`src/rtl/fetch_unit_pq.sv`:
```
// fetch_unit_pq: instruction fetch unit with a prefetch queue.
// Issues in-order reads to program memory from a wrapping fetch PC. Several
// reads may be outstanding at once. Returned words go into a small circular
// queue of {pc, instr} pairs, which decode drains.
//
// Handshakes:
//  - Memory request: a read is accepted on a cycle with pm_req && pm_gnt.
//  - Memory response: responses return in order, one per pm_rvalid cycle.
//  - Decode: the head is consumed on a cycle with fetch_valid && fetch_ready.
//  - Requests are issued only while queue occupancy plus outstanding reads is
//    below QDEPTH, so every response always has a free slot.
//  - A redirect flushes the queue. In FLUSH, responses for reads issued before
//    the redirect are drained and discarded.
module fetch_unit_pq #(
  parameter int ADDR_W   = 5,
  parameter int INSTR_W  = 32,
  parameter int QDEPTH   = 4,
  parameter int RESET_PC = 0
) (
  input  logic                       clk,
  input  logic                       rst_n,
  input  logic                       redirect_valid,
  input  logic [ADDR_W-1:0]          redirect_addr,
  output logic                       pm_req,
  output logic [ADDR_W-1:0]          pm_addr,
  input  logic                       pm_gnt,
  input  logic                       pm_rvalid,
  input  logic [INSTR_W-1:0]         pm_rdata,
  output logic                       fetch_valid,
  input  logic                       fetch_ready,
  output logic [INSTR_W-1:0]         fetch_instr,
  output logic [ADDR_W-1:0]          fetch_pc,
  output logic [$clog2(QDEPTH):0]    q_count,
  output logic                       dbg_state
);

  localparam int CW = $clog2(QDEPTH) + 1;
  localparam int PW = $clog2(QDEPTH);
  localparam logic [ADDR_W-1:0] RST_PC = ADDR_W'(RESET_PC);

  typedef enum logic {S_FETCH = 1'b0, S_FLUSH = 1'b1} state_t;

  state_t              state, state_nxt;
  logic [ADDR_W-1:0]   fpc, rpc;
  logic [CW-1:0]       outst, outst_nxt, count;
  logic [PW-1:0]       wr_ptr, rd_ptr;
  logic [ADDR_W-1:0]   q_pc    [QDEPTH];
  logic [INSTR_W-1:0]  q_instr [QDEPTH];

  logic room, grant, rsp, push, pop;

  // Occupancy plus in-flight reads decides whether another read fits
  assign room  = ({1'b0, count} + {1'b0, outst}) < (CW+1)'(QDEPTH);
  assign grant = pm_req && pm_gnt;
  // A response with nothing outstanding is a protocol error and is ignored
  assign rsp   = pm_rvalid && (outst != '0);
  assign push  = rsp && (state == S_FETCH) && !redirect_valid;
  assign pop   = fetch_valid && fetch_ready;

  // Outstanding-read count after this cycle (grant and response may coincide)
  always_comb begin
    outst_nxt = outst;
    if (grant && !rsp)      outst_nxt = outst + CW'(1);
    else if (!grant && rsp) outst_nxt = outst - CW'(1);
  end

  // State register
  always_ff @(posedge clk or negedge rst_n) begin
    if (!rst_n) state <= S_FETCH;
    else        state <= state_nxt;
  end

  // Next state: stay in FLUSH until every pre-redirect read has returned
  always_comb begin
    state_nxt = state;
    if (redirect_valid || (state == S_FLUSH))
      state_nxt = (outst_nxt != '0) ? S_FLUSH : S_FETCH;
  end

  // FSM outputs: requests only in FETCH, never in a redirect cycle or in reset
  always_comb begin
    pm_req    = rst_n && (state == S_FETCH) && !redirect_valid && room;
    pm_addr   = fpc;
    dbg_state = state;
  end

  // Fetch PC, response PC and outstanding-read counter
  always_ff @(posedge clk or negedge rst_n) begin
    if (!rst_n) begin
      fpc   <= RST_PC;
      rpc   <= RST_PC;
      outst <= '0;
    end else begin
      outst <= outst_nxt;
      if (redirect_valid) begin
        fpc <= redirect_addr;
        rpc <= redirect_addr;
      end else begin
        if (grant) fpc <= fpc + ADDR_W'(1);
        if (push)  rpc <= rpc + ADDR_W'(1);
      end
    end
  end

  // Queue pointers and occupancy; a redirect empties the queue
  always_ff @(posedge clk or negedge rst_n) begin
    if (!rst_n) begin
      wr_ptr <= '0;
      rd_ptr <= '0;
      count  <= '0;
    end else if (redirect_valid) begin
      wr_ptr <= '0;
      rd_ptr <= '0;
      count  <= '0;
    end else begin
      if (push) wr_ptr <= wr_ptr + PW'(1);
      if (pop)  rd_ptr <= rd_ptr + PW'(1);
      if (push && !pop)      count <= count + CW'(1);
      else if (!push && pop) count <= count - CW'(1);
    end
  end

  // Queue storage; reset so the head reads {RESET_PC, 0} while in reset
  always_ff @(posedge clk or negedge rst_n) begin
    if (!rst_n) begin
      for (int i = 0; i < QDEPTH; i++) begin
        q_pc[i]    <= RST_PC;
        q_instr[i] <= '0;
      end
    end else if (push) begin
      q_pc[wr_ptr]    <= rpc;
      q_instr[wr_ptr] <= pm_rdata;
    end
  end

  assign fetch_valid = (count != '0);
  assign fetch_instr = q_instr[rd_ptr];
  assign fetch_pc    = q_pc[rd_ptr];
  assign q_count     = count;

endmodule

```
`config.mk`:
```
export PLATFORM = ihp-sg13g2
export DESIGN_NAME = fetch_unit_pq
export DESIGN_NICKNAME = d
export VERILOG_FILES = /design/src/rtl/fetch_unit_pq.sv
export SDC_FILE = /design/constraint.sdc
export NUM_CORES = 1
export LEC_CHECK = 0
export BUFFER_PORTS_ARGS = -buffer_cell sg13g2_buf_2
export CORE_ASPECT_RATIO = 1.5
export CORE_MARGIN = 20
export CORE_UTILIZATION = 59
export CTS_BUF_LIST = sg13g2_buf_4
export DETAILED_ROUTE_END_ITERATION = 10
export GPL_TIMING_DRIVEN = 0
export HOLD_SLACK_MARGIN = 0.05
export PLACE_DENSITY_LB_ADDON = 0.05
export SLEW_MARGIN = 0
export SYNTH_ARGS = -nofsm -noshare
export SYNTH_HDL_FRONTEND = slang
export SYNTH_SLANG_ARGS = --single-unit
```
`constraint.sdc`:
```
create_clock -name clk -period 1.8 [get_ports clk]
set_input_delay 0.18 -clock clk [delete_from_list [all_inputs] [get_ports clk]]
set_output_delay 0.18 -clock clk [all_outputs]
set_load 0.05 [all_outputs]
```
# Word level (Yosys, flattened, before mapping)
# Cells that the tools add are included.
# totals
regBits,169
input_bits,43
elab_cells,83
# classes
add_sub_neg,9
n_lt_le_gt_ge,4
mux,26
bitwise_logic,3
n_reduce_logical,26
# op_table
operator,count
128-bit bitwise mux,1
32-bit two-way mux,3
32-bit binary-select mux with 2-bit select,1
32-bit demux with 2-bit select,1
5-bit two-way mux,7
20-bit bitwise mux,1
3-bit two-way mux,5
1-bit logical AND,13
3-bit nonzero test,4
"5-bit by 1-bit adder with 5-bit output, second input constant",2
5-bit binary-select mux with 2-bit select,1
5-bit demux with 2-bit select,1
2-bit two-way mux,4
"3-bit by 1-bit adder with 3-bit output, second input constant",2
"3-bit greater-or-equal comparator, second input constant",2
2-bit NOT with 3-bit output,2
2-bit nonzero test,3
"3-bit by 1-bit subtractor with 3-bit output, second input constant",2
1-bit zero test,5
"2-bit by 1-bit adder with 2-bit output, second input constant",2
3-bit by 3-bit adder with 4-bit output,1
"4-bit by 3-bit < comparator with 1-bit output, second input constant",1
"3-bit by 1-bit < comparator with 1-bit output, second input constant",1
1-bit logical OR,1
other kinds (2),2

# Longest topological paths before layout
# Gate-level depths: netlist of the first run.
# logic_depth
word_depth,11
mapped_depth,8
ltp_nobuf,5

# Least setup slack after synthesis of the first run
# Ideal clock, no wire load.
# synth_path
path_kind,reg2out
from,reg rd_ptr[0]
to,out fetch_instr[19]
t_arrival_ns,1.224
t_required_ns,1.620
path_slack_ns,0.396
path_stages_with_launch,5
path_buffers,3
path_cell_list,dfrbpq_1 buf_1 buf_1 buf_2 mux4_1
# synth_via
elab_chain_len,4
# synth_rtl
item,line_no,source
from (decl),46,"logic [PW-1:0] wr_ptr, rd_ptr;"
from (signal assigned),117,if (pop) rd_ptr <= rd_ptr + PW'(1);
2-bit NOT with 3-bit output (not written as such),137,assign fetch_instr = q_instr[rd_ptr];
32-bit binary-select mux with 2-bit select,137,
32-bit two-way mux (not written as such) (2 in a row),137,
to (decl),31,"output logic [INSTR_W-1:0] fetch_instr,"
# No other way between the ends. The select of a mux whose other input is x is not followed.

# Final worst setup path of the first run
# layout_path
from,reg outst[0]
to,reg q_instr[113] (netlist bit)
# layout_via
elab_chain_len,4
# layout_rtl
item,line_no,source
from (decl),45,"logic [CW-1:0] outst, outst_nxt, count;"
from (signal assigned),94,outst <= outst_nxt;
3-bit nonzero test,56,assign rsp = pm_rvalid && (outst != '0);
1-bit logical AND,56,
1-bit logical AND (2 in a row),57,assign push = rsp && (state == S_FETCH) && !redirect_valid;
"to (signal, indexed assignment)",132,q_instr[wr_ptr] <= pm_rdata;
to (decl),48,logic [INSTR_W-1:0] q_instr [QDEPTH];
# No other way between the ends.
# A chain may end at the register's enable or synchronous reset.

==> results of run 1 <==
path summary, 6_finish.rpt:
| path | from | to | slack [ns] | cells past startpoint |
|---|---|---|---|---|
| min reg2reg | q_instr[53] | q_instr[53] | 0.32 | 1 |
| min | fetch_ready | q_count[1] | 0.09 | 3 |
| max in group asynchronous | rst_n | q_pc[11] | 0.81 | 5 |
| max | outst[0] | q_instr[113] | 0.09 | 11 |
| max reg2reg | outst[0] | q_instr[113] | 0.09 | 11 |
| min in group asynchronous | rst_n | q_instr[93] | 0.35 | 3 |
through the flow:
stage | utilization (%) | cells | setup TNS, ns | area (um^2) | total power [mW]
after global routing | 72.13 | 754 | 0 | 16740 | 12.56
after floorplan | - | 503 | 0 | 13930 | 9.154
after detailed placement | 65.45 | 654 | -25.86 | 15190 | 10.13
final | 72.13 | 754 | 0 | 16740 | 12.13
after global placement | 63.52 | 592 | -103.21 | 14740 | 10.01
after CTS | 71.84 | 754 | 0 | 16670 | 12.12
power groups by stage:
stage | sequential (mW) | combinational, mW | clock (mW)
floorplan | 6.58 | 2.58 | 0
global placement | 6.59 | 3.42 | 0
detailed placement | 6.60 | 3.52 | 0
CTS | 6.54 | 3.63 | 1.95
global route | 6.59 | 3.85 | 2.12
finish | 6.54 | 3.64 | 1.95
metal layers:
layer   routed length, um  global-route usage (%)  share of wire (%)
Metal3              11210                   14.55                 44
Metal5                  8                       0              0.031
Metal4                285                       0                1.1
Metal2              13960                   23.69                 55
final cells by class:
type                    instances  area, um^2  share of cell area, %
clock inverters                 9       48.99                 0.2927
inverters                       7       38.10                 0.2276
clock buffers                  49       711.2                  4.249
multi-input cells             289        5157                  30.81
plain buffers                  38       464.5                  2.775
flip-flops and latches        169        8279                  49.46
repair buffers                193        2039                  12.18
logic make-up (layout without fill, tap and decap cells):
kind of cell | after synthesis | count (layout)
compound gates | 25 | 25
flops | 169 | 169
mux | 189 | 189
buf+inv | 45 | 296
xor+xnor | 12 | 12
simple gates | 63 | 63
cell usage in the layout (no fill, tap or decap):
cell           count
mux4_1            37
inv_1             16
nor2b_2            2
buf_8              9
a21o_1             4
or3_1              1
buf_1             60
nor4_2             1
nor4_1             1
nand2_1           15
nand4_1            3
dlygate4sd3_1     39
a22oi_1            2
buf_2            104
o21ai_1           14
buf_4             68
a21oi_1            4
or2_1              1
dfrbpq_1         169
xnor2_1            5
nor2b_1            4
nor2_1            10
nand3_1           13
mux2_1           152
nand2b_1           3
and2_1             2
xor2_1             7
and3_1             2
nor3_1             5
a221oi_1           1
worst max-delay path: cells and delay by family, from the launching register on:
kind | cells | cell delay [ns]
buffers and inverters | 6 | 0.72
multiplexers | 1 | 0.21
flip-flops | 1 | 0.18
AND/OR/NAND/NOR | 4 | 0.45
flip-flops by register name, summed over array words and instances (netlist names):
register	cells
outst	3
q_count	3
rd_ptr	2
wr_ptr	2
q_pc	20
dbg_state	1
pm_addr	5
rpc	5
q_instr	128
repair_timing:
item	4_1_cts	5_1_grt
cloned	0	0
setup buffers	3	0
endpoints found under the hold margin	138	0
setup endpoints to repair	135	101
pin swaps	1	0
gates resized for setup	21	16
hold buffers	39	0
==> results.tsv, run 1 <==
metric	value	unit
total grt overflow	0	
initial antenna violation count	0	
largest net degree at the start of global routing	17	
sw power	3.127	mW
Clock transition at path regs	0.05	ns
final worst path period share	95.03	%
main combinational cell family by area after synthesis	multiplexers	
compound-gate portion of the synthesized area	1.797	%
max-fanout violation count	1	
placer congestion estimate	0.5327	
combinational share of power	30.0	%
internal power	8.999	mW
Vias per Instance	6.613	
final hold slack	0.09404	ns
Mapped Nets	546	
Die X-Extent	165.5	um
share of cells above drive strength 1	24.40	%
sequential fraction of the synthesis area	59.43	%
total CTS buffers	49	
post-route ant nets	0	
diode count	0	
Yosys top cell by area	dfrbpq_1	
fillers	943	
Final setup viols	0	
initial core utilization	60.04	%
Reg power frac	53.9	%
failing checks	max-fanout violations	
CTS Sinks	169	
clock root cell	buf_4	
Max Clock Skew	0.01227	ns
number of global-route vias before repair	5613	
post-synthesis simple-gate area fraction	4.051	%
HP Class	in -> reg	
Synth Area per Inst	27.70	um^2
vias post-DR	4986	
Leak	532.6	nW
drc violations	0	
post-synthesis xor/xnor area fraction	1.250	%
I/O pin cnt	91	
synth warn	1	
status	complete, but fails checks	
required time of the critical path	2.07	ns
Crit Path Class	reg -> reg	
Yosys top cell area share	59.43	%
first drt pass iteration count	4	
fin worst setup slack	0.08940	ns
ys flop type	dfrbpq_1	
Area contributors post-synth	dfrbpq_1 59%, mux2_1 20%, mux4_1 10%	
most frequent cell after synthesis	dfrbpq_1	
crit end category	flip-flop	
mux cell area share after synthesis	29.92	%
Setup WS pre-CTS	-0.4085	ns
first-pass GRT wire length	39770	um
DRT Wirelength	25470	um
synthesized netlist cell count	503	
Tap Count	0	
CTS tree	done	
Worst VDD drop	15.93	mV
port buffer count	89	
FMAX	584.6	MHz
core area	23200	um^2
Hold Violations, Final	0	
later-pin clock latency in the skew report	0.39	ns
slowest cell delay on critical path	0.21	ns
Yosys reg bits	169	
switch share	25.79	%
DR iter-0 viols	217	
CP max FO	8	
Post-Syn Area	13930	um^2
drt wl/cell	33.78	um
Slowest-stage cell, CP	mux2_1	
area delta synth->final	20.15	%
Worst-Margin Slew	0.3187	ns
DP HPWL	18560	um
Layout Nets	790	
RSZ-0062 raised after global routing	no	
# H-tree levels	5	
FP Rows	49	
Clock Path Buffers	3	
Arr. time, crit path	1.98	ns
Die Y-Extent	228.2	um
final slew viol count	0	
Tmin final	1.711	ns
Critical Path Source Type	flip-flop	
Power Density	724.5	nW/um^2
Clock Power Share	16.0	%
Max-slew headroom	87.29	%
die area	37760	um^2
Post-synth top cells	169 x dfrbpq_1, 152 x mux2_1, 37 x mux4_1	
crit-path cells	buf_4, nor3_1, nor4_2, buf_2, nor2b_2, nor2b_2, buf_8, buf_4, buf_8, buf_2, mux2_1	
Global Route Usage Sum	9.342	%
Synth cell types	29	
MaxCap Viol Count	0	
No activity file was read; power rests on OpenSTA's default activity.
==> run 2: changes to the inputs <==
--- a/config.mk
+++ b/config.mk
@@ -14,6 +14,7 @@
 export GPL_TIMING_DRIVEN = 0
 export HOLD_SLACK_MARGIN = 0.05
 export PLACE_DENSITY_LB_ADDON = 0.05
+export REMOVE_ABC_BUFFERS = 1
 export SLEW_MARGIN = 0
 export SYNTH_ARGS = -nofsm -noshare
 export SYNTH_HDL_FRONTEND = slang
==> results.tsv, run 2 (same netlist as run 1, synthesis figures left out) <==
metric	value	unit
CP delay by family, top	buffers and inverters	
WP buf/inv	3	
placer congestion estimate	0.5127	
Worst-Margin Slew	0.4366	ns
crit-path cells	buf_1, buf_4, mux4_1, buf_2	
Metal3 WL	11040	um
Die Y-Extent	228.2	um
failing checks	max-fanout violations	
Leak	552.7	nW
Non-Filler Instances	731	
initial core utilization	60.04	%
CP max FO	8	
DR iter-0 viols	204	
Routed Metal2 length	13500	um
# H-tree levels	5	
most common cell after layout, fill and taps aside	dfrbpq_1	
Max-slew headroom	82.59	%
fin worst setup slack	0.09884	ns
Final Instance Area	16460	um^2
clock root cell	buf_4	
initial antenna violation count	0	
FMAX	587.8	MHz
Power Density	728.1	nW/um^2
total grt overflow	0	
vias post-DR	4911	
first drt pass iteration count	4	
FF/Latch Area	8285	um^2
commonest non-fill, non-tap cells in the layout	166 x dfrbpq_1, 152 x mux2_1, 103 x buf_2	
post-route ant nets	0	
Arr. time, crit path	1.52	ns
final slew viol count	0	
Setup WS pre-CTS	-0.6832	ns
Top reg by flops	q_instr	
overall power	11.98	mW
I/O pin cnt	91	
cell count along the critical path	4	
status	complete, but fails checks	
Slowest-stage cell, CP	mux4_1	
number of global-route vias before repair	5525	
Die X-Extent	165.5	um
later-pin clock latency in the skew report	0.39	ns
FF-to-FF path depth	10	
Post-DP Area	14860	um^2
first-pass GRT wire length	38630	um
final hold slack	0.1296	ns
Final setup viols	0	
diode count	0	
DP HPWL	17580	um
placed cells	633	
Max Clock Skew	0.01224	ns
largest net degree at the start of global routing	17	
WL Metal4	163	um
Tmin final	1.701	ns
drt wl/cell	33.80	um
Regs by FF count	q_instr x128, q_pc x20	
HP Class	in -> reg	
Clock transition at path regs	0.04	ns
Tap Count	0	
total CTS buffers	49	
Global Route Usage Sum	8.970	%
RSZ-0062 raised after global routing	no	
crit end category	output pin	
DRT Wirelength	24710	um
Critical Path Source Type	flip-flop	
drc violations	0	
FP Rows	49	
max reg flops	128	
port buffer count	90	
area delta synth->final	18.13	%
Crit Path Class	reg -> out	
final worst path period share	94.51	%
Clock Path Buffers	3	
slowest cell delay on critical path	0.28	ns
max-fanout violation count	1	
hold path depth	3	
die area	37760	um^2
MaxCap Viol Count	0	
required time of the critical path	1.62	ns
share of cells above drive strength 1	24.08	%
Worst VDD drop	10.02	mV
core area	23200	um^2
CTS Sinks	169	
CTS tree	done	
area of the multi-input gates	5171	um^2
Hold Violations, Final	0	
fillers	914	
Vias per Instance	6.718	
Layout Nets	767	
run 2: cell types whose count changed in the layout (fill, tap and decap cells not counted), sizes merged:
cell | previous run | this run
buf | 241 | 216
dlygate4sd3 | 39 | 41
run 2: power by group:
group          internal [mW]  total [mW]  switching [mW]
Combinational           1.64        3.48            1.84
Sequential              6.26        6.58           0.324
Clock                   1.01        1.92           0.909
Total                   8.91        12.0            3.08
run 2: tightest hold or removal path: cells and delay by family:
kind	cells	cell delay [ns]
simple gates	1	0.07
buf+inv	2	0.23
run 2: repair_timing:
item	4_1_cts	5_1_grt
setup endpoints to repair	138	117
resized for setup	29	20
hold endpoints to repair	144	0
setup buffers	1	3
hold buffers	41	0
pin swaps	0	1
run 2: stage by stage:
step,util (%),setup TNS [ns]
6_report,70.92,0
5_1_grt,70.92,0
4_1_cts,70.54,0
3_5_place_dp,64.02,-47.04
3_3_place_gp,61.58,-359.90
2_1_floorplan,-,-89.91
run 2: final cells by class:
cell class	count	share of cell area (%)
multi-input cells	289	31.42
clock buffers	49	4.322
inverters	7	0.2315
flip-flops and latches	169	50.34
repair buffers	208	13.38
clock inverters	9	0.2977
run 2: layer usage:
| metal | part of all wire, % | up-vias | track usage (%) |
|---|---|---|---|
| Metal3 | 45 | 47 | 14.42 |
| Metal1 | - | 2465 | - |
| Metal2 | 55 | 2395 | 22.16 |
| Metal4 | 0.66 | 4 | 0.03549 |
| Metal5 | 0.049 | - | 0 |
run 2: path summary, 6_finish.rpt:
check	from	end	slack, ns
worst max-delay path	rd_ptr[0]	fetch_instr[4]	0.1
worst min-delay path	redirect_valid	rd_ptr[1]	0.13
worst max register to register	outst[1]	q_instr[93]	0.15
worst min register to register	q_instr[24]	q_instr[24]	0.32
max in group asynchronous	rst_n	q_pc[9]	1.11
min in group asynchronous	rst_n	q_instr[52]	0.21
==> run 3: changes to the inputs <==
--- a/config.mk
+++ b/config.mk
@@ -15,6 +15,7 @@
 export HOLD_SLACK_MARGIN = 0.05
 export PLACE_DENSITY_LB_ADDON = 0.05
 export REMOVE_ABC_BUFFERS = 1
+export SETUP_SLACK_MARGIN = 0.15
 export SLEW_MARGIN = 0
 export SYNTH_ARGS = -nofsm -noshare
 export SYNTH_HDL_FRONTEND = slang
==> results.tsv, run 3 (same netlist as run 1, synthesis figures left out) <==
metric	value	unit
status	complete, but fails checks	
failing checks	max-fanout violations	
share of cells above drive strength 1	25.24	%
Regs by FF count	q_instr x128, q_pc x20	
placer congestion estimate	0.5127	
drt wl/cell	33.93	um
first-pass GRT wire length	38630	um
Die Y-Extent	228.2	um
DR iter-0 viols	215	
required time of the critical path	2.06	ns
total CTS buffers	49	
total grt overflow	0	
Die X-Extent	165.5	um
final slew viol count	0	
overall power	12.04	mW
Max-slew headroom	88.56	%
CP max FO	8	
diode count	0	
Tmin final	1.573	ns
Post-DP Area	14860	um^2
MaxCap Viol Count	0	
Final setup viols	0	
Non-Filler Instances	733	
post-route ant nets	0	
largest net degree at the start of global routing	17	
initial antenna violation count	0	
FMAX	635.6	MHz
I/O pin cnt	91	
Tap Count	0	
final worst path period share	87.40	%
Global Route Usage Sum	8.973	%
Clock transition at path regs	0.04	ns
# H-tree levels	5	
later-pin clock latency in the skew report	0.39	ns
Critical Path Source Type	input port	
number of global-route vias before repair	5527	
clock root cell	buf_4	
fin worst setup slack	0.2267	ns
CTS tree	done	
Arr. time, crit path	1.84	ns
Hold Violations, Final	0	
commonest non-fill, non-tap cells in the layout	166 x dfrbpq_1, 152 x mux2_1, 102 x buf_2	
Leak	547.0	nW
RSZ-0062 raised after global routing	yes	
FP Rows	49	
first drt pass iteration count	4	
Setup WS pre-CTS	-0.6832	ns
most common cell after layout, fill and taps aside	dfrbpq_1	
Layout Nets	769	
Power Density	724.7	nW/um^2
core area	23200	um^2
final hold slack	0.1195	ns
DRT Wirelength	24870	um
Worst VDD drop	14.11	mV
Vias per Instance	6.649	
crit end category	flip-flop	
HP Class	in -> reg	
drc violations	0	
Max Clock Skew	0.01364	ns
setup TNS	0	ns
area delta synth->final	19.22	%
fillers	907	
final core utilization	71.58	%
max-fanout violation count	1	
CTS Sinks	169	
DP HPWL	17580	um
initial core utilization	60.04	%
vias post-DR	4874	
Clock Path Buffers	3	
max reg flops	128	
placed cells	633	
Worst-Margin Slew	0.2869	ns
die area	37760	um^2
port buffer count	90	
Crit Path Class	in -> reg	
Final Instance Area	16610	um^2
Top reg by flops	q_instr	
run 3: final cells by class:
cell class / count / area [um^2] / area share [%]
clock inverter: 9 / 48.99 / 0.2950
sequential: 169 / 8285 / 49.88
clock buffer: 49 / 711.2 / 4.282
multi-input combinational: 289 / 5167 / 31.11
timing repair buffer: 210 / 2359 / 14.20
inverter: 7 / 38.10 / 0.2294
run 3: worst paths after layout:
check | from | to | slack (ns) | depth (start not counted)
worst max-delay path | pm_rvalid | q_instr[74] | 0.23 | 12
worst min-delay path | redirect_valid | rd_ptr[1] | 0.12 | 3
worst max register to register | outst[1] | q_instr[74] | 0.26 | 10
worst min register to register | q_instr[24] | q_instr[24] | 0.32 | 1
max in group asynchronous | rst_n | q_pc[6] | 1.10 | 5
min in group asynchronous | rst_n | q_instr[8] | 0.29 | 3
run 3: metal layers:
metal	vias to the layer above	wire length, um	GRT usage [%]	part of all wire (%)
Metal1	2470	-	-	-
Metal2	2360	13590	22.21	55
Metal4	0	204	0.03549	0.82
Metal3	44	11080	14.38	45
Metal5	-	0	0	0
run 3: worst max-delay path: stages:
cell	delay [ns]
dlygate4sd3_1	0.34
buf_2	0.08
inv_1	0.06
nor4_2	0.14
buf_4	0.13
buf_4	0.11
nand2_1	0.10
nor2_1	0.13
buf_8	0.13
buf_2	0.11
buf_4	0.15
mux2_1	0.17
run 3: where the power goes:
group	switching (mW)	internal, mW	total (mW)
sequential	0.324	6.26	6.58
clock	0.912	1.01	1.92
combinational	1.85	1.68	3.53
run 3: repair_timing:
action / in CTS / in global routing
hold buffers: 41 / 0
endpoints found under the hold margin: 144 / 0
setup buffers: 1 / 0
pin swaps: 0 / 2
gates resized for setup: 55 / 24
setup endpoints to repair: 175 / 106
